$ cat src/rtl/pkt_frame_ctrl_pkg.sv
// Shared types and helpers for the multi-channel packet framing controller.
package pkt_frame_ctrl_pkg;

  typedef enum logic [1:0] {
    IDLE = 2'd0,
    XFER = 2'd1,
    DONE = 2'd2
  } state_t;

  localparam int DEF_MAX_LEN = 64;
  localparam int DEF_TIMEOUT = 256;

  // Zero or oversize lengths fall back to the maximum packet length.
  function automatic int unsigned clamp_len(input int unsigned cfg, input int unsigned max_len);
    return (cfg == 0 || cfg > max_len) ? max_len : cfg;
  endfunction

endpackage

$ cat src/rtl/pkt_frame_ctrl_rr_arbiter.sv
// Combinational round-robin arbiter: first requester at or after ptr, wrapping.
module pkt_frame_ctrl_rr_arbiter #(
  parameter int NUM_CH = 4,
  parameter int CH_W   = (NUM_CH > 1) ? $clog2(NUM_CH) : 1
) (
  input  logic [NUM_CH-1:0] req,
  input  logic [CH_W-1:0]   ptr,
  output logic [NUM_CH-1:0] gnt,
  output logic [CH_W-1:0]   idx
);

  logic            found;
  logic [CH_W-1:0] cand;

  always_comb begin
    gnt   = '0;
    idx   = '0;
    found = 1'b0;
    cand  = '0;
    for (int i = 0; i < NUM_CH; i++) begin
      cand = CH_W'((32'(ptr) + 32'(i)) % NUM_CH);
      if (!found && req[cand]) begin
        found     = 1'b1;
        gnt[cand] = 1'b1;
        idx       = cand;
      end
    end
  end

endmodule

$ cat src/rtl/pkt_frame_ctrl.sv
// Round-robin multi-channel packet framer producing sop/eop/wren and a commit pulse.
// Optional stall watchdog enabled by defining PKT_FRAME_CTRL_WDOG_EN.
module pkt_frame_ctrl
  import pkt_frame_ctrl_pkg::*;
#(
  parameter int NUM_CH  = 4,
  parameter int MAX_LEN = DEF_MAX_LEN,
  parameter int LEN_W   = $clog2(MAX_LEN + 1),
  parameter int CH_W    = (NUM_CH > 1) ? $clog2(NUM_CH) : 1,
  parameter int TIMEOUT = DEF_TIMEOUT
) (
  input  logic              clk_hifreq,
  input  logic              rst,
  input  logic              en,
  input  logic              rdy,
  input  logic [LEN_W-1:0]  len_cfg,
  input  logic [NUM_CH-1:0] ch_req,
  output logic [NUM_CH-1:0] ch_grant,
  output logic [CH_W-1:0]   ch_sel,
  output logic              sop,
  output logic              eop,
  output logic              wren,
  output logic              reg_wren,
  output logic              busy,
  output logic [LEN_W-1:0]  beat_cnt,
  output logic              err
);

  state_t            state_q, state_d;
  logic [NUM_CH-1:0] grant_q;
  logic [CH_W-1:0]   sel_q;
  logic [CH_W-1:0]   ptr_q;
  logic [LEN_W-1:0]  beat_q;
  logic [LEN_W-1:0]  len_q;
  logic [NUM_CH-1:0] arb_gnt;
  logic [CH_W-1:0]   arb_idx;
  logic [CH_W-1:0]   next_ptr;
  logic              start, finish, abort, wd_fire;

  pkt_frame_ctrl_rr_arbiter #(.NUM_CH(NUM_CH), .CH_W(CH_W)) u_arb (
    .req (ch_req),
    .ptr (ptr_q),
    .gnt (arb_gnt),
    .idx (arb_idx)
  );

  assign next_ptr = (32'(sel_q) == 32'(NUM_CH - 1)) ? '0 : sel_q + CH_W'(1);

`ifdef PKT_FRAME_CTRL_WDOG_EN
  localparam int WD_W = $clog2(TIMEOUT + 1);
  logic [WD_W-1:0] wdog_q;

  // Counts consecutive stalled XFER cycles; any beat or leaving XFER restarts it.
  always_ff @(posedge clk_hifreq) begin
    if (!rst || state_q != XFER || rdy) wdog_q <= '0;
    else                                wdog_q <= wdog_q + WD_W'(1);
  end

  assign wd_fire = (state_q == XFER) && !rdy && (wdog_q == WD_W'(TIMEOUT - 1));
`else
  assign wd_fire = 1'b0;
`endif

  always_comb begin
    state_d = state_q;
    start   = 1'b0;
    finish  = 1'b0;
    abort   = 1'b0;
    wren    = 1'b0;
    sop     = 1'b0;
    eop     = 1'b0;
    unique case (state_q)
      IDLE: begin
        if (en && (|ch_req)) begin
          start   = 1'b1;
          state_d = XFER;
        end
      end
      XFER: begin
        wren = rdy;
        sop  = rdy && (beat_q == '0);
        eop  = rdy && (beat_q == len_q - LEN_W'(1));
        if (eop) begin
          state_d = DONE;
        end else if (wd_fire) begin
          abort   = 1'b1;
          state_d = IDLE;
        end
      end
      DONE: begin
        finish  = 1'b1;
        state_d = IDLE;
      end
      default: state_d = IDLE;
    endcase
  end

  always_ff @(posedge clk_hifreq) begin
    if (!rst) begin
      state_q <= IDLE;
      grant_q <= '0;
      sel_q   <= '0;
      ptr_q   <= '0;
      beat_q  <= '0;
      len_q   <= '0;
    end else begin
      state_q <= state_d;
      if (start) begin
        grant_q <= arb_gnt;
        sel_q   <= arb_idx;
        len_q   <= LEN_W'(clamp_len(32'(len_cfg), 32'(MAX_LEN)));
      end
      if (wren) beat_q <= beat_q + LEN_W'(1);
      // Completed or aborted packets both move the pointer past the served channel.
      if (finish || abort) begin
        grant_q <= '0;
        beat_q  <= '0;
        ptr_q   <= next_ptr;
      end
    end
  end

  assign ch_grant = grant_q;
  assign ch_sel   = sel_q;
  assign beat_cnt = beat_q;
  assign reg_wren = (state_q == DONE);
  assign busy     = (state_q != IDLE);
  assign err      = wd_fire;

endmodule

$ cat config.mk
export PLATFORM = ihp-sg13g2
export DESIGN_NAME = pkt_frame_ctrl
export DESIGN_NICKNAME = d
export VERILOG_FILES = /design/src/rtl/pkt_frame_ctrl_pkg.sv /design/src/rtl/pkt_frame_ctrl_rr_arbiter.sv /design/src/rtl/pkt_frame_ctrl.sv
export SDC_FILE = /design/constraint.sdc
export NUM_CORES = 1
export LEC_CHECK = 0
export ABC_AREA = 1
export BUFFER_PORTS_ARGS = -buffer_cell sg13g2_buf_1
export CORE_ASPECT_RATIO = 0.7
export CORE_MARGIN = 20
export CORE_UTILIZATION = 45
export CTS_BUF_LIST = sg13g2_buf_4 sg13g2_buf_8 sg13g2_buf_16
export DETAILED_ROUTE_END_ITERATION = 12
export PLACE_DENSITY = 0.67
export SYNTH_ARGS = -nofsm -noshare
export SYNTH_HDL_FRONTEND = slang
export SYNTH_HIERARCHICAL = 1
export SYNTH_SLANG_ARGS = --single-unit
export TNS_END_PERCENT = 20
$ cat constraint.sdc
create_clock -name clk_hifreq -period 1.31 [get_ports clk_hifreq]
set_clock_uncertainty 0.15 [all_clocks]
set_input_delay 0.1965 -clock clk_hifreq [delete_from_list [all_inputs] [get_ports clk_hifreq]]
set_output_delay 0.1965 -clock clk_hifreq [all_outputs]
set_load 0.01 [all_outputs]
$ cat ihp-sg13g2_excerpts/config.mk
# From ihp-sg13g2/config.mk (excerpt)
# The design's config.mk overrides what is set with ?=.
export DONT_USE_CELLS += \
sg13g2_lgcp_1 \
sg13g2_sighold \
sg13g2_slgcp_1 \
sg13g2_dfrbp_2
export IO_PLACER_V ?= Metal2
export IO_PLACER_H ?= Metal3
export MIN_ROUTING_LAYER    ?= Metal2
export MAX_ROUTING_LAYER    ?= Metal5
$ cat ihp-sg13g2_excerpts/tech.lef
# From ihp-sg13g2/lef/sg13g2_tech.lef (excerpt)
LAYER Metal2
  TYPE ROUTING ;
  DIRECTION VERTICAL ;
  PITCH 0.48 ;
  WIDTH 0.20 ;
END Metal2
LAYER Metal3
  TYPE ROUTING ;
  DIRECTION HORIZONTAL ;
  PITCH 0.42 ;
  WIDTH 0.20 ;
END Metal3
LAYER Metal4
  TYPE ROUTING ;
  DIRECTION VERTICAL ;
  PITCH 0.48 ;
  WIDTH 0.20 ;
END Metal4
LAYER Metal5
  TYPE ROUTING ;
  DIRECTION HORIZONTAL ;
  PITCH 0.42 ;
  WIDTH 0.20 ;
END Metal5
# From ihp-sg13g2/lef/sg13g2_stdcell.lef (excerpt)
SITE CoreSite
  CLASS CORE ;
  SIZE 0.48 BY 3.78 ;
END CoreSite
$ cat ihp-sg13g2_excerpts/setRC.tcl
# From ihp-sg13g2/setRC.tcl (excerpt)
# Resistance in kohm and capacitance in pF, per um of wire. Final timing uses extracted values instead.
set_layer_rc -layer Metal2 -resistance 2.53519E-03 -capacitance 1.69121E-04
set_layer_rc -layer Metal3 -resistance 1.54329E-03 -capacitance 1.82832E-04
set_layer_rc -layer Metal4 -resistance 6.31424E-04 -capacitance 1.66454E-04
set_layer_rc -layer Metal5 -resistance 6.84051E-04 -capacitance 8.57431E-05
set_wire_rc -signal -resistance 2.07259E-03 -capacitance 1.73072E-04
set_wire_rc -clock -resistance 2.48603E-03 -capacitance 1.44812E-04
$ cat ihp-sg13g2_excerpts/cells.lib
/* Parts of the Liberty data used for synthesis and timing (excerpt, values as in the source).
   Cells: for some kinds of gate, the type with the most instances after synthesis of the first run.
   It also covers part of the worst setup path after layout of the first run. Delay tables are given
   for some arcs of that path, cut to the rows and columns near its slews and loads. The other
   tables are samples, cut to their first index points. Other cells, attributes and tables are
   omitted. */
/* ihp-sg13g2/lib/sg13g2_stdcell_typ_1p20V_25C.lib */
library (sg13g2_stdcell_typ_1p20V_25C) {
  delay_model : table_lookup;
  capacitive_load_unit (1,pf);
  leakage_power_unit : "1pW";
  time_unit : "1ns";
  voltage_unit : "1V";
  nom_temperature : 25;
  nom_voltage : 1.2;
  operating_conditions (sg13g2_stdcell_typ_1p20V_25C) {
    process : 1;
    temperature : 25;
    voltage : 1.2;
  }
  lu_table_template (TIMING_DELAY_7x7ds1) {
    variable_1 : input_net_transition;
    variable_2 : total_output_net_capacitance;
  }
  power_lut_template (passive_POWER_7x1ds1) {
    variable_1 : input_transition_time;
  }
  cell (sg13g2_a21oi_1) {
    area : 9.072;
    cell_leakage_power : 114.477;
    pin (Y) {
      direction : "output";
      function : "!((A1*A2)+B1)";
    }
    pin (A1) {
      direction : "input";
      capacitance : 0.00301392;
    }
    pin (A2) {
      direction : "input";
      capacitance : 0.00304949;
    }
    pin (B1) {
      direction : "input";
      capacitance : 0.00287829;
    }
  }
  cell (sg13g2_buf_2) {
    area : 9.072;
    pin (X) {
      direction : "output";
      function : "A";
      timing () {
        related_pin : "A";
        timing_sense : positive_unate;
        timing_type : combinational;
        cell_rise (TIMING_DELAY_7x7ds1) {
          index_1 ("0.0186, 0.0966");
          index_2 ("0.001, 0.0468");
          values ( \
            "0.0560683, 0.126202", \
            "0.0935084, 0.164723" \
          );
        }
      }
    }
    pin (A) {
      direction : "input";
      capacitance : 0.00261926;
    }
  }
  cell (sg13g2_dfrbpq_1) {
    area : 48.9888;
    cell_leakage_power : 510.516;
    pin (Q) {
      direction : "output";
      function : "IQ";
    }
    pin (CLK) {
      direction : "input";
      capacitance : 0.00276968;
      internal_power () {
        rise_power (passive_POWER_7x1ds1) {
          index_1 ("0.0186, 0.0966");
          values ( \
            "0.0110468, 0.0106605" \
          );
        }
      }
    }
    pin (D) {
      direction : "input";
      capacitance : 0.00141962;
    }
    pin (RESET_B) {
      direction : "input";
      capacitance : 0.00508666;
    }
    ff (IQ,IQN) {
      clear : "RESET_B'";
      clocked_on : "CLK";
      next_state : "D";
    }
  }
  cell (sg13g2_dfrbpq_2) {
    area : 50.8032;
    pin (Q) {
      direction : "output";
      function : "IQ";
      timing () {
        related_pin : "CLK";
        timing_sense : non_unate;
        timing_type : rising_edge;
        cell_fall (TIMING_DELAY_7x7ds1) {
          index_1 ("0.0186, 0.0966");
          index_2 ("0.001, 0.0468, 0.078");
          values ( \
            "0.166796, 0.229169, 0.264228", \
            "0.204373, 0.266674, 0.301771" \
          );
        }
      }
    }
    pin (CLK) {
      direction : "input";
      capacitance : 0.00277906;
    }
    pin (D) {
      direction : "input";
      capacitance : 0.00142328;
    }
    pin (RESET_B) {
      direction : "input";
      capacitance : 0.00513072;
    }
    ff (IQ,IQN) {
      clear : "RESET_B'";
      clocked_on : "CLK";
      next_state : "D";
    }
  }
  cell (sg13g2_inv_1) {
    area : 5.4432;
    cell_leakage_power : 63.0032;
    pin (Y) {
      direction : "output";
      function : "!(A)";
    }
    pin (A) {
      direction : "input";
      capacitance : 0.00286745;
    }
  }
  cell (sg13g2_nand2_1) {
    area : 7.2576;
    cell_leakage_power : 81.2456;
    pin (Y) {
      direction : "output";
      function : "!(A*B)";
      timing () {
        related_pin : "A";
        timing_sense : negative_unate;
        timing_type : combinational;
        cell_fall (TIMING_DELAY_7x7ds1) {
          index_1 ("0.0186, 0.0966, 0.174");
          index_2 ("0.001, 0.0234, 0.039");
          values ( \
            "0.0301493, 0.124142, 0.187883", \
            "0.0529312, 0.165599, 0.230177", \
            "0.0657727, 0.201198, 0.27019" \
          );
        }
      }
    }
    pin (A) {
      direction : "input";
      capacitance : 0.00288593;
    }
    pin (B) {
      direction : "input";
      capacitance : 0.00297812;
    }
  }
  cell (sg13g2_nor2_1) {
    area : 7.2576;
    cell_leakage_power : 82.9235;
    pin (Y) {
      direction : "output";
      function : "!(A+B)";
      timing () {
        related_pin : "A";
        timing_sense : negative_unate;
        timing_type : combinational;
        cell_rise (TIMING_DELAY_7x7ds1) {
          index_1 ("0.0186, 0.0966");
          index_2 ("0.001, 0.0234");
          values ( \
            "0.0419479, 0.172917", \
            "0.0656106, 0.20404" \
          );
        }
      }
    }
    pin (A) {
      direction : "input";
      capacitance : 0.00304068;
    }
    pin (B) {
      direction : "input";
      capacitance : 0.00291906;
    }
  }
  cell (sg13g2_nor2_2) {
    area : 10.8864;
    pin (Y) {
      direction : "output";
      function : "!(A+B)";
      timing () {
        related_pin : "B";
        timing_sense : negative_unate;
        timing_type : combinational;
        cell_rise (TIMING_DELAY_7x7ds1) {
          index_1 ("0.0186, 0.0966");
          index_2 ("0.001, 0.0234");
          values ( \
            "0.0310609, 0.0993172", \
            "0.0515849, 0.133242" \
          );
        }
      }
    }
    pin (A) {
      direction : "input";
      capacitance : 0.00580332;
    }
    pin (B) {
      direction : "input";
      capacitance : 0.00560432;
    }
  }
  cell (sg13g2_nor2b_1) {
    area : 9.072;
    pin (Y) {
      direction : "output";
      function : "!(A+!B_N)";
      timing () {
        related_pin : "A";
        timing_sense : negative_unate;
        timing_type : combinational;
        cell_rise (TIMING_DELAY_7x7ds1) {
          index_1 ("0.0186, 0.0966, 0.174, 0.3294");
          index_2 ("0.001, 0.0234");
          values ( \
            "0.035322, 0.168088", \
            "0.0582541, 0.20336", \
            "0.0706163, 0.236802", \
            "0.0874777, 0.29499" \
          );
        }
      }
    }
    pin (A) {
      direction : "input";
      capacitance : 0.00292348;
    }
    pin (B_N) {
      direction : "input";
      capacitance : 0.00226593;
    }
  }
  cell (sg13g2_nor3_1) {
    area : 9.072;
    pin (Y) {
      direction : "output";
      function : "!(A+B+C)";
      timing () {
        related_pin : "C";
        timing_sense : negative_unate;
        timing_type : combinational;
        cell_fall (TIMING_DELAY_7x7ds1) {
          index_1 ("0.0186, 0.0966, 0.174");
          index_2 ("0.001, 0.0234, 0.039");
          values ( \
            "0.0238641, 0.073307, 0.106512", \
            "0.0474234, 0.119443, 0.155677", \
            "0.0598103, 0.153787, 0.196343" \
          );
        }
      }
    }
    pin (A) {
      direction : "input";
      capacitance : 0.00301098;
    }
    pin (B) {
      direction : "input";
      capacitance : 0.00302226;
    }
    pin (C) {
      direction : "input";
      capacitance : 0.00289876;
    }
  }
}
# After elaboration in Yosys (flattened, before gate mapping)
# Cells that the tools add are included.
# totals
ff_bits	24
inputBits	15
output_inout_bits	19
word_cells	90
# op_classes
addsub	6
n_lt_le_gt_ge	9
n_eq_ne	6
n_mux	38
n_bitwise	4
n_reduce_logical	21
# op_table
operator	n
$mux W1	17
$mux W4	4
$logic_not A7 Y1	2
$mux W2	7
$lt A2 B3 Y1 const B	4
$or A4 B4 Y4	3
$logic_and A1 B1 Y1	10
$bmux W1 S2	4
$demux W1 S2	4
$ge A2 B1 Y1 const B	4
$add A7 B1 Y7 const B	1
$eq A7 B7 Y1	1
$gt A7 B7 Y1 const B	1
$mux W7	1
$sub A7 B1 Y7 const B	1
$add A2 B1 Y2 const B	2
$add A2 B2 Y2 const B	2
$eq A2 B2 Y1 const B	2
$ne A2 B2 Y1 const B	2
$pmux W2 S2	1
$reduce_or A4 Y1	1
$logic_not A1 Y1	3
$eq A2 B1 Y1 const B	1
$logic_not A2 Y1	1
5 further kinds	5

# Longest topological paths before layout
# Gate-level depths: netlist of the first run.
# depth
ltp_word	12
mapped_depth	13
depth_no_buf	12

# Hierarchy
# The synthesis of the first run kept the hierarchy.
# modules_own_cells
module	n_inst	cells_each	area_per_inst_um2
pkt_frame_ctrl	1	168	2385.9
pkt_frame_ctrl_rr_arbiter	1	77	704.0

# Least setup slack after synthesis of the first run
# No wires, ideal clock.
# synth_timing
path_kind	reg2reg
from	register ptr_q[0]
to	register grant_q[1], in the netlist ch_grant[1]
setup_ps	126
arrival_time_ps	927
t_required_ps	1034
setup_slack_ps	107
stages_incl_launch_ff	13
period_less_slack_ps	1203
path_cell_list	dfrbpq_1 buf_16 nand2_2 inv_2 nor2_2 nand2_2 nand2_2 nand2_2 nand2_2 nand2_1 nand3_1 o21ai_1 a21oi_1
# synth_between
elab_chain_cells	12
elab_cells_between_ends	47
classes_between	add/sub (3); order compare (8); mux (23); bitwise (3); reduce/logical (10)
# synth_lines
item	line_no	text
start: declaration	pkt_frame_ctrl.sv:32	logic [CH_W-1:0] ptr_q;
start signal: assignment	pkt_frame_ctrl.sv:118	ptr_q <= next_ptr;
branches (longest 11 deep; another with $lt A2 B3 Y1)	n/a	
$mux W4 (*)	pkt_frame_ctrl_rr_arbiter.sv:22	if (!found && req[cand]) begin
named net arb_gnt[1]	pkt_frame_ctrl.sv:35	logic [NUM_CH-1:0] arb_gnt;
end signal: assignment	pkt_frame_ctrl.sv:109	grant_q <= arb_gnt;
end: declaration	pkt_frame_ctrl.sv:30	logic [NUM_CH-1:0] grant_q;
# Mark *: on every way through the listed nets, which the timed path passes. The select of a mux whose other input is x is not followed.
# A chain may end at the register's enable or synchronous reset.

# Final worst setup path of the first run
# layout_timing
from	register len_q[1]
to	output port eop
# layout_between
elab_chain_cells	4
# layout_lines
item	line_no	text
start: declaration	pkt_frame_ctrl.sv:34	logic [LEN_W-1:0] len_q;
start signal: assignment	pkt_frame_ctrl.sv:111	len_q <= LEN_W'(clamp_len(32'(len_cfg), 32'(MAX_LEN)));
$sub A7 B1 Y7	pkt_frame_ctrl.sv:82	eop = rdy && (beat_q == len_q - LEN_W'(1));
$eq A7 B7 Y1	pkt_frame_ctrl.sv:82	
$logic_and A1 B1 Y1	pkt_frame_ctrl.sv:82	
$mux W1	pkt_frame_ctrl.sv:72	unique case (state_q)
end: declaration	pkt_frame_ctrl.sv:21	output logic eop,
# No other way between the ends.

# Use of the excerpt's cells after synthesis of the first run
# synth_cells_by_type
lib_cell	n	total_area_um2
nor2_1	38	275.8
inv_1	31	168.7
nand2_1	30	217.7
dfrbpq_1	24	1175.7
a21oi_1	19	172.4
nor3_1	16	145.2
nor2_2	8	87.1
nor2b_1	6	54.4
other types (19)	73	792.9
total	245	3089.9

# Cell delays on the worst setup path of the routed design of the first run
# Extracted parasitics: loads include the wires, and delays are computed at the effective capacitance, not at the whole load.
# layout_path_start
path_kind	reg2out
launch_clock_arrival_ns	0.1925
# layout_arcs
lib_cell	pins	edge_in_out	input_wire_delay_ns	input_transition_ns	fanout	output_load_pF	arc_delay_ns	out_arrival_ns
dfrbpq_2	CLK -> Q	rise -> fall	0.0000	0.0478	4	0.0182	0.2042	0.3966
nor2_2	B -> Y	fall -> rise	0.0001	0.0405	3	0.0119	0.0717	0.4684
nand4_1	A -> Y	rise -> fall	0.0001	0.0673	3	0.0133	0.1744	0.6429
nor2b_1	A -> Y	fall -> rise	0.0001	0.1775	2	0.0082	0.1244	0.7674
nor3_1	C -> Y	rise -> fall	0.0000	0.1062	1	0.0038	0.0582	0.8257
nor2_1	A -> Y	fall -> rise	0.0000	0.0385	1	0.0036	0.0636	0.8893
nand2_1	A -> Y	rise -> fall	0.0000	0.0495	2	0.0076	0.0692	0.9585
nor2b_1	A -> Y	fall -> rise	0.0001	0.0580	2	0.0069	0.0836	1.0422
buf_2	A -> X	rise -> rise	0.0000	0.0788	1	0.0147	0.1062	1.1484
# layout_capture
arrival_time_ns	1.1487
t_required_ns	0.9635
setup_slack_ns	-0.1852

==> flow_metrics.py, run 1 <==
metrics = {
    "run_status": {
        "run_status": "complete, but fails checks",
        "violations": "setup timing",
    },
    "global_route": {
        "global_route.usage.total_pct": 5.89,
        "grt_first_pass_wirelength_mm": 10.4,
        "overflow": 0,
        "grt_pass1_vias": 1788,
        "antenna_found_initial": 0,
        "grt_max_degree": 9,
    },
    "floorplan": {
        "die_area_um2": 15200,
        "fp-row-count": 17,
        "taps": 0,
        "core_area_um2": 6350,
        "die_h_um": 109,
        "start_util_pct": 48.6,
        "die_w_um": 139,
        "ioPinCount": 34,
    },
    "pwr": {
        "p_switching_mw": 0.316,
        "power_frac_clock_pct": 18.9,
        "combPwrFrac_pct": 14.9,
        "power.share.switching_pct": 19.9,
        "p_int_mw": 1.27,
        "pwr-share-seq_pct": 66.3,
        "p_per_area_nw_per_um2": 412,
        "power.total_mw": 1.59,
        "ir_drop_v": 0.00547,
        "power.leakage_nw": 166,
    },
    "clocking": {
        "cts.sinks": 24,
        "cts_root_buffer": "buf_4",
        "cts_tree": "done",
        "cts-htree-levels": 2,
        "cts.clk_slew.worst_paths_ps": 50,
        "clock_path_buffers": 2,
        "clk_latency_ps": 190,
        "numCtsBuffers": 5,
    },
    "layout": {
        "layout_common_cells": "67 x buf_1, 37 x nor2_1, 31 x inv_1, 29 x nand2_1, 24 x tiehi",
        "antennaDiodeCount": 0,
        "nNetsFinal": 359,
        "stdcell_count": 342,
        "layout_commonest_cell": "buf_1",
        "drive_gt1_share_pct": 14.6,
        "areaGrowthSynthToFinish_pct": 24.7,
    },
    "sta": {
        "period_share_pct": 114,
        "setup_viol": 2,
        "drv_fanout": 0,
        "slew_viol_final": 0,
        "holdWs_ps": 50.5,
        "hold_viol_final": 0,
        "fmax_ghz": 0.669,
        "grt_setup_unrepaired": "true",
        "fin_ws_ps": -185,
        "relSlewSlack_pct": 92.3,
        "tightest_slew_ps": 192,
        "min_period_ps": 1500,
    },
    "synth": {
        "yosys_warnings": 4,
        "synth_seq_cells": 24,
        "seq_area_frac_synth_pct": 38.1,
        "synth.avg_cell_area_um2": 12.6,
        "netlist_instances": 245,
        "ys_types": 27,
        "netlist_area_um2": 3090,
    },
    "place": {
        "place_congestion": 0.511,
        "pre_cts_slack_ps": -23.0,
        "dp_cells": 335,
        "portBuffers": 32,
        "dp_hpwl_mm": 5.30,
    },
    "worst_setup_path": {
        "required_ps": 960,
        "worstSetupPathType": "reg2out",
        "path_max_fanout": 4,
        "start_kind": "flip-flop",
        "arrival_ps": 1150,
        "r2r_setup_slack_ps": -30,
        "cp-end-kind": "output port",
    },
    "routing": {
        "vias": 1712,
        "metal2_length_mm": 3.01,
        "drc": 0,
        "firstDrtPassIters": 4,
        "route.metal3.wl_mm": 3.06,
        "vias_per_cell": 5.01,
        "wire_per_inst_um": 18.1,
        "wirelength_mm": 6.19,
        "wl_metal4_um": 113,
        "initialDrtViolationCount": 51,
        "ant_nets": 0,
    },
    "hold_path": {
        "hp-class": "in2reg",
    },
    "job": {
        "maxCapViolations": 0,
    },
}
==> sequential cells by signal (all words and copies together) (netlist names) <==
| register | cells |
|---|---|
| beat_cnt | 7 |
| len_q | 7 |
| ch_grant | 4 |
| ch_sel | 2 |
| ptr_q | 2 |
| state_q | 2 |
==> final timing paths <==
| kind | from | end | cells after the start |
|---|---|---|---|
| setup / recovery | len_q[1] | eop | 8 |
| hold / removal | len_cfg[4] | len_q[4] | 3 |
| setup reg to reg | len_q[1] | state_q[1] | 10 |
| hold reg to reg | ch_grant[1] | ch_grant[1] | 2 |
==> cell usage after synthesis <==
library cell / count / area (um2)
a21oi_1: 19 / 172
nor2_1: 38 / 276
xor2_1: 1 / 14.5
nand2_2: 17 / 185
xnor2_1: 6 / 87.1
inv_2: 2 / 14.5
nor2_2: 8 / 87.1
tielo: 1 / 7.26
o21ai_1: 11 / 99.8
nand3_1: 16 / 145
tiehi: 1 / 7.26
inv_4: 2 / 21.8
nor4_1: 1 / 10.9
inv_1: 31 / 169
and2_1: 3 / 27.2
buf_1: 3 / 21.8
nand4_1: 2 / 21.8
nor2b_1: 6 / 54.4
nor2b_2: 1 / 12.7
nor3_2: 2 / 32.7
nand2b_1: 1 / 9.07
buf_16: 1 / 45.4
dfrbpq_1: 24 / 1180
nand2_1: 30 / 218
a221oi_1: 1 / 14.5
nor3_1: 16 / 145
or4_1: 1 / 14.5
==> stage by stage <==
step / TNS, ps / utilization [%] / cell area [um2]
after detailed placement: -67.4 / 58.9 / 3740
after global placement: 0 / 58.9 / 3740
final: -213 / 60.7 / 3850
after global routing: -852 / 60.7 / 3850
after floorplan: 0 / - / 3260
after CTS: -209 / 60.4 / 3840
==> per-layer routing <==
metal   GRT usage (%)  vias to the layer above  share of wire (%)
Metal5              0                        -                  0
Metal4              0                        0                1.8
Metal3           10.4                       20                 49
Metal2           13.4                      725                 49
Metal1              -                      967                  -
==> power groups by stage <==
stage	sequential [mW]	clock (mW)	combinational, mW
floorplan	1.07	0	0.144
global placement	1.06	0	0.230
detailed placement	1.06	0	0.232
CTS	1.05	0.313	0.235
global route	1.05	0.335	0.270
finish	1.05	0.300	0.236
==> cell families after synthesis <==
kind of cell | synth area share, %
AND/OR/NAND/NOR | 40.1
buffers and inverters | 8.81
AO/OA/AOI/OAI | 9.28
flip-flops | 38.1
XOR/XNOR | 3.29
other | 0.470
==> worst max-delay path: stages, from the launching register on <==
cell      delay [ps]
dfrbpq_2         200
nor2_2            70
nand4_1          170
nor2b_1          120
nor3_1            60
nor2_1            60
nand2_1           70
nor2b_1           80
buf_2            110
==> final cells by class <==
class | instances | area, um2
Timing Repair Buffer | 73 | 570
Clock buffer | 5 | 72.6
Inverter | 35 | 205
Multi-Input combinational cell | 180 | 1640
Sequential cell | 24 | 1180
Tie cell | 25 | 181
Fill cell | 383 | 2500
==> repair_timing <==
action                     in CTS  in global routing
pin swaps                       1                  4
setup buffers                   2                  0
setup endpoints to repair       5                  9
hold buffers                    0                  0
gates resized for setup         4                  5
No activity file was read; power rests on OpenSTA's default activity.
==> inputs of run 2 (changes only) <==
CELL_PAD_IN_SITES_DETAIL_PLACEMENT = 0   (was not set)
CELL_PAD_IN_SITES_GLOBAL_PLACEMENT = 1   (was not set)
CORE_UTILIZATION = 43   (was 45)
PLACE_DENSITY = 0.82   (was 0.67)
==> flow_metrics.py, run 2 (synthesized netlist as in run 1, its figures left out) <==
metrics = {
    "layout": {
        "stdcell_count": 347,
        "layout_commonest_cell": "buf_1",
        "layout_common_cells": "69 x buf_1, 32 x nor2_1, 31 x inv_1, 27 x nand2_1, 24 x tiehi",
        "nNetsFinal": 364,
        "antennaDiodeCount": 0,
        "areaGrowthSynthToFinish_pct": 27.8,
        "drive_gt1_share_pct": 18.4,
        "post-route-util_pct": 57.6,
    },
    "floorplan": {
        "die_area_um2": 15700,
        "core_area_um2": 6860,
        "start_util_pct": 45.1,
        "die_w_um": 141,
        "fp-row-count": 18,
        "ioPinCount": 34,
        "taps": 0,
        "die_h_um": 111,
    },
    "sta": {
        "period_share_pct": 113,
        "tightest_slew_ps": 174,
        "fin_ws_ps": -175,
        "finalSetupTns_ps": -175,
        "slew_viol_final": 0,
        "holdWs_ps": 55.1,
        "hold_viol_final": 0,
        "setup_viol": 2,
        "grt_setup_unrepaired": "true",
        "drv_fanout": 0,
        "relSlewSlack_pct": 93.1,
        "min_period_ps": 1490,
        "fmax_ghz": 0.673,
    },
    "pwr": {
        "ir_drop_v": 0.00912,
        "power.leakage_nw": 195,
        "power.total_mw": 1.58,
        "p_per_area_nw_per_um2": 401,
    },
    "worst_setup_path": {
        "required_ps": 960,
        "worstRegToRegCells": 12,
        "worstSetupPathType": "reg2out",
        "cp-end-kind": "output port",
        "startpoint": "len_q[0]",
        "timing.rr.end": "state_q[1]",
        "r2r_setup_slack_ps": 0,
        "crit_path_end": "eop",
        "path_max_fanout": 4,
        "start_kind": "flip-flop",
        "arrival_ps": 1140,
        "r2r_start": "len_q[0]",
    },
    "place": {
        "dp_cells": 328,
        "portBuffers": 32,
        "place_congestion": 0.529,
        "dp_hpwl_mm": 5.12,
    },
    "clocking": {
        "cts.clk_slew.worst_paths_ps": 50,
        "clk_latency_ps": 190,
        "numCtsBuffers": 5,
        "cts_tree": "done",
        "cts_hold_buf": 0,
        "cts.sinks": 24,
        "clock_path_buffers": 2,
        "cts-htree-levels": 2,
        "cts_root_buffer": "buf_4",
    },
    "routing": {
        "wire_per_inst_um": 17.6,
        "initialDrtViolationCount": 52,
        "drc": 0,
        "wirelength_mm": 6.12,
        "vias": 1709,
        "vias_per_cell": 4.93,
        "ant_nets": 0,
        "firstDrtPassIters": 4,
    },
    "job": {
        "maxCapViolations": 0,
    },
    "run_status": {
        "run_status": "complete, but fails checks",
        "violations": "setup timing",
    },
    "global_route": {
        "grt_max_degree": 9,
        "overflow": 0,
        "grt_pass1_vias": 1800,
        "grt_first_pass_wirelength_mm": 9.76,
        "global_route.usage.total_pct": 5.49,
        "antenna_found_initial": 0,
    },
    "hold_path": {
        "hp-class": "in2reg",
    },
}
[run 2: timing repair]
item,CTS,global route
endpoints found under the hold margin,0,0
setup endpoints to repair,4,10
pin swaps,2,22
resized for setup,6,20
setup buffers,2,12
[run 2: layout make-up]
type,count,area [um2]
fill,413,2910
timing repair buffer,78,611
clock buffer,5,72.6
inverter,35,209
sequential,24,1180
multi-input combinational,180,1690
tie,25,181
[run 2: critical path, stage by stage (launching register included)]
cell and delay, ps:
dfrbpq_2 200, nor2_2 90, nand4_1 170, nor2b_1 110
buf_1 100, nor2_2 30, nor2_2 60, nor2_2 40
nand2_2 40, nor2b_2 40, buf_2 80
[run 2: worst min-delay path by stage]
stage	start	endpoint	slack (ps)	cells after the start
global placement	ch_grant[1]	ch_grant[1]	130	2
finish	len_cfg[2]	len_q[2]	60	3
detailed placement	ch_grant[3]	ch_grant[3]	130	2
floorplan	rst	ch_sel[0]	130	2
global route	len_cfg[4]	len_q[4]	50	3
CTS	len_cfg[4]	len_q[4]	50	3
[run 2: where the power goes]
group          internal [mW]  switching, mW
combinational         0.0957          0.142
clock                  0.141          0.150
sequential              1.04         0.0175
total                   1.27          0.310
[run 2: metal layers]
metal / vias to the layer above / track usage (%) / wire length (um) / share of wire, %
Metal1: 981 / - / - / -
Metal5: - / 0 / 0 / 0
Metal2: 718 / 11.7 / 2960 / 48
Metal4: 0 / 0 / 54 / 0.88
Metal3: 10 / 10.3 / 3100 / 51
[run 2: through the flow]
stage	setup slack (ps)	instance area [um2]
floorplan	107	3260
global placement	-26.4	3670
detailed placement	-12.6	3670
CTS	-183	3770
global route	-289	3950
finish	-175	3950
==> inputs of run 3 (changes only) <==
HOLD_SLACK_MARGIN = 0.08   (was not set)
PLACE_DENSITY = not set   (was 0.82)
PLACE_DENSITY_LB_ADDON = 0.1   (was not set)
==> flow_metrics.py, run 3 (synthesized netlist as in run 1, its figures left out) <==
metrics = {
    "job": {
        "maxCapViolations": 0,
    },
    "worst_setup_path": {
        "required_ps": 960,
        "r2r_start": "len_q[1]",
        "path_max_fanout": 4,
        "max_stage_delay_ps": 210,
        "arrival_ps": 1180,
        "path_buf_inv": 2,
        "startpoint": "len_q[1]",
        "critPathSlowestCell": "dfrbpq_2",
        "crit_family": "simple AND/OR/NAND/NOR gates",
        "cp-end-kind": "output port",
        "worstRegToRegCells": 11,
        "cp_common_cell": "nor2_2",
        "cp_num_cells": 10,
        "worstSetupPathType": "reg2out",
        "start_kind": "flip-flop",
        "crit_chain": "nor2_2 > nand4_1 > nor2b_1 > buf_1 > nor2_2 > nor2_2 > nor2_2 > nand2_2 > nor2b_2 > buf_2",
    },
    "sta": {
        "min_period_ps": 1530,
        "hold_viol_final": 0,
        "fmax_ghz": 0.653,
        "tightest_slew_ps": 243,
        "drv_fanout": 0,
        "relSlewSlack_pct": 90.3,
        "period_share_pct": 117,
        "finalSetupTns_ps": -254,
        "fin_ws_ps": -221,
        "grt_setup_unrepaired": "true",
        "slew_viol_final": 0,
        "setup_viol": 2,
    },
    "global_route": {
        "grt_first_pass_wirelength_mm": 10.5,
        "grt_max_degree": 9,
        "antenna_found_initial": 0,
        "grt_pass1_vias": 1852,
        "global_route.usage.total_pct": 5.90,
        "overflow": 0,
    },
    "place": {
        "dp_hpwl_mm": 5.19,
        "place_congestion": 0.524,
        "pre_cts_slack_ps": -31.0,
        "portBuffers": 32,
    },
    "pwr": {
        "ir_drop_v": 0.00341,
        "power.total_mw": 1.62,
        "p_per_area_nw_per_um2": 398,
        "power.leakage_nw": 188,
    },
    "routing": {
        "vias": 1768,
        "wire_per_inst_um": 18.5,
        "initialDrtViolationCount": 37,
        "ant_nets": 0,
        "drc": 0,
        "vias_per_cell": 4.95,
        "wirelength_mm": 6.59,
        "firstDrtPassIters": 4,
    },
    "hold_path": {
        "hp-class": "in2reg",
        "whs_path_depth": 3,
        "hp-start": "rst",
    },
    "layout": {
        "layout_commonest_cell": "buf_1",
        "layout_common_cells": "75 x buf_1, 31 x inv_1, 31 x nor2_1, 26 x nand2_1, 24 x tiehi",
        "post-route-util_pct": 59.2,
        "areaGrowthSynthToFinish_pct": 31.4,
        "drive_gt1_share_pct": 17.9,
        "nNetsFinal": 374,
        "antennaDiodeCount": 0,
    },
    "floorplan": {
        "die_w_um": 141,
        "fp-row-count": 18,
        "start_util_pct": 45.1,
        "die_h_um": 111,
        "die_area_um2": 15700,
        "taps": 0,
        "ioPinCount": 34,
        "core_area_um2": 6860,
    },
    "clocking": {
        "clock_path_buffers": 2,
        "numCtsBuffers": 5,
        "cts-htree-levels": 2,
        "clk_latency_ps": 200,
        "cts_tree": "done",
        "cts_root_buffer": "buf_4",
        "cts.clk_slew.worst_paths_ps": 50,
        "cts.sinks": 24,
    },
    "run_status": {
        "run_status": "complete, but fails checks",
        "violations": "setup timing",
    },
}
-- run 3: repair_timing --
item	4_1_cts	5_1_grt
resized for setup	7	17
hold buffers	6	0
pin swaps	0	14
endpoints found under the hold margin	6	0
setup buffers	1	4
setup endpoints to repair	5	17
-- run 3: final cells by class --
class | instances | area (um2)
multi-input cells | 180 | 1700
tie cells | 25 | 181
clock buffers | 5 | 72.6
inverters | 35 | 205
flip-flops and latches | 24 | 1180
repair buffers | 88 | 720
fillers | 408 | 2800
-- run 3: final timing paths --
path                               endpoint  slack, ps
worst max-delay path                    eop       -220
worst max register to register   state_q[0]        -30
worst min-delay path               ptr_q[1]         90
worst min register to register  ch_grant[1]        140
-- run 3: worst min-delay path: stages --
cell and delay (ps):
buf_1 110, o21ai_1 60, a21oi_1 30
-- run 3: layer usage --
metal   track usage (%)  part of all wire (%)  up-vias  wire, um
Metal1                -                     -      995         -
Metal2             13.6                    52      764      3430
Metal3             10.3                    48        9      3130
Metal4                0                  0.41        0        27
Metal5                0                     0        -         0
-- run 3: power breakdown --
group          internal [mW]  switching (mW)
Combinational          0.107           0.153
Sequential              1.04          0.0165
Clock                  0.141           0.162
-- run 3: stage by stage --
stage | cell area [um2] | hold slack, ps | instances
5_1_grt | 4060 | 94.1 | 357
6_report | 4060 | 88.8 | 357
3_3_place_gp | 3770 | 124 | 341
3_5_place_dp | 3770 | 128 | 341
2_1_floorplan | 3260 | 134 | 268
4_1_cts | 3960 | 93.1 | 353
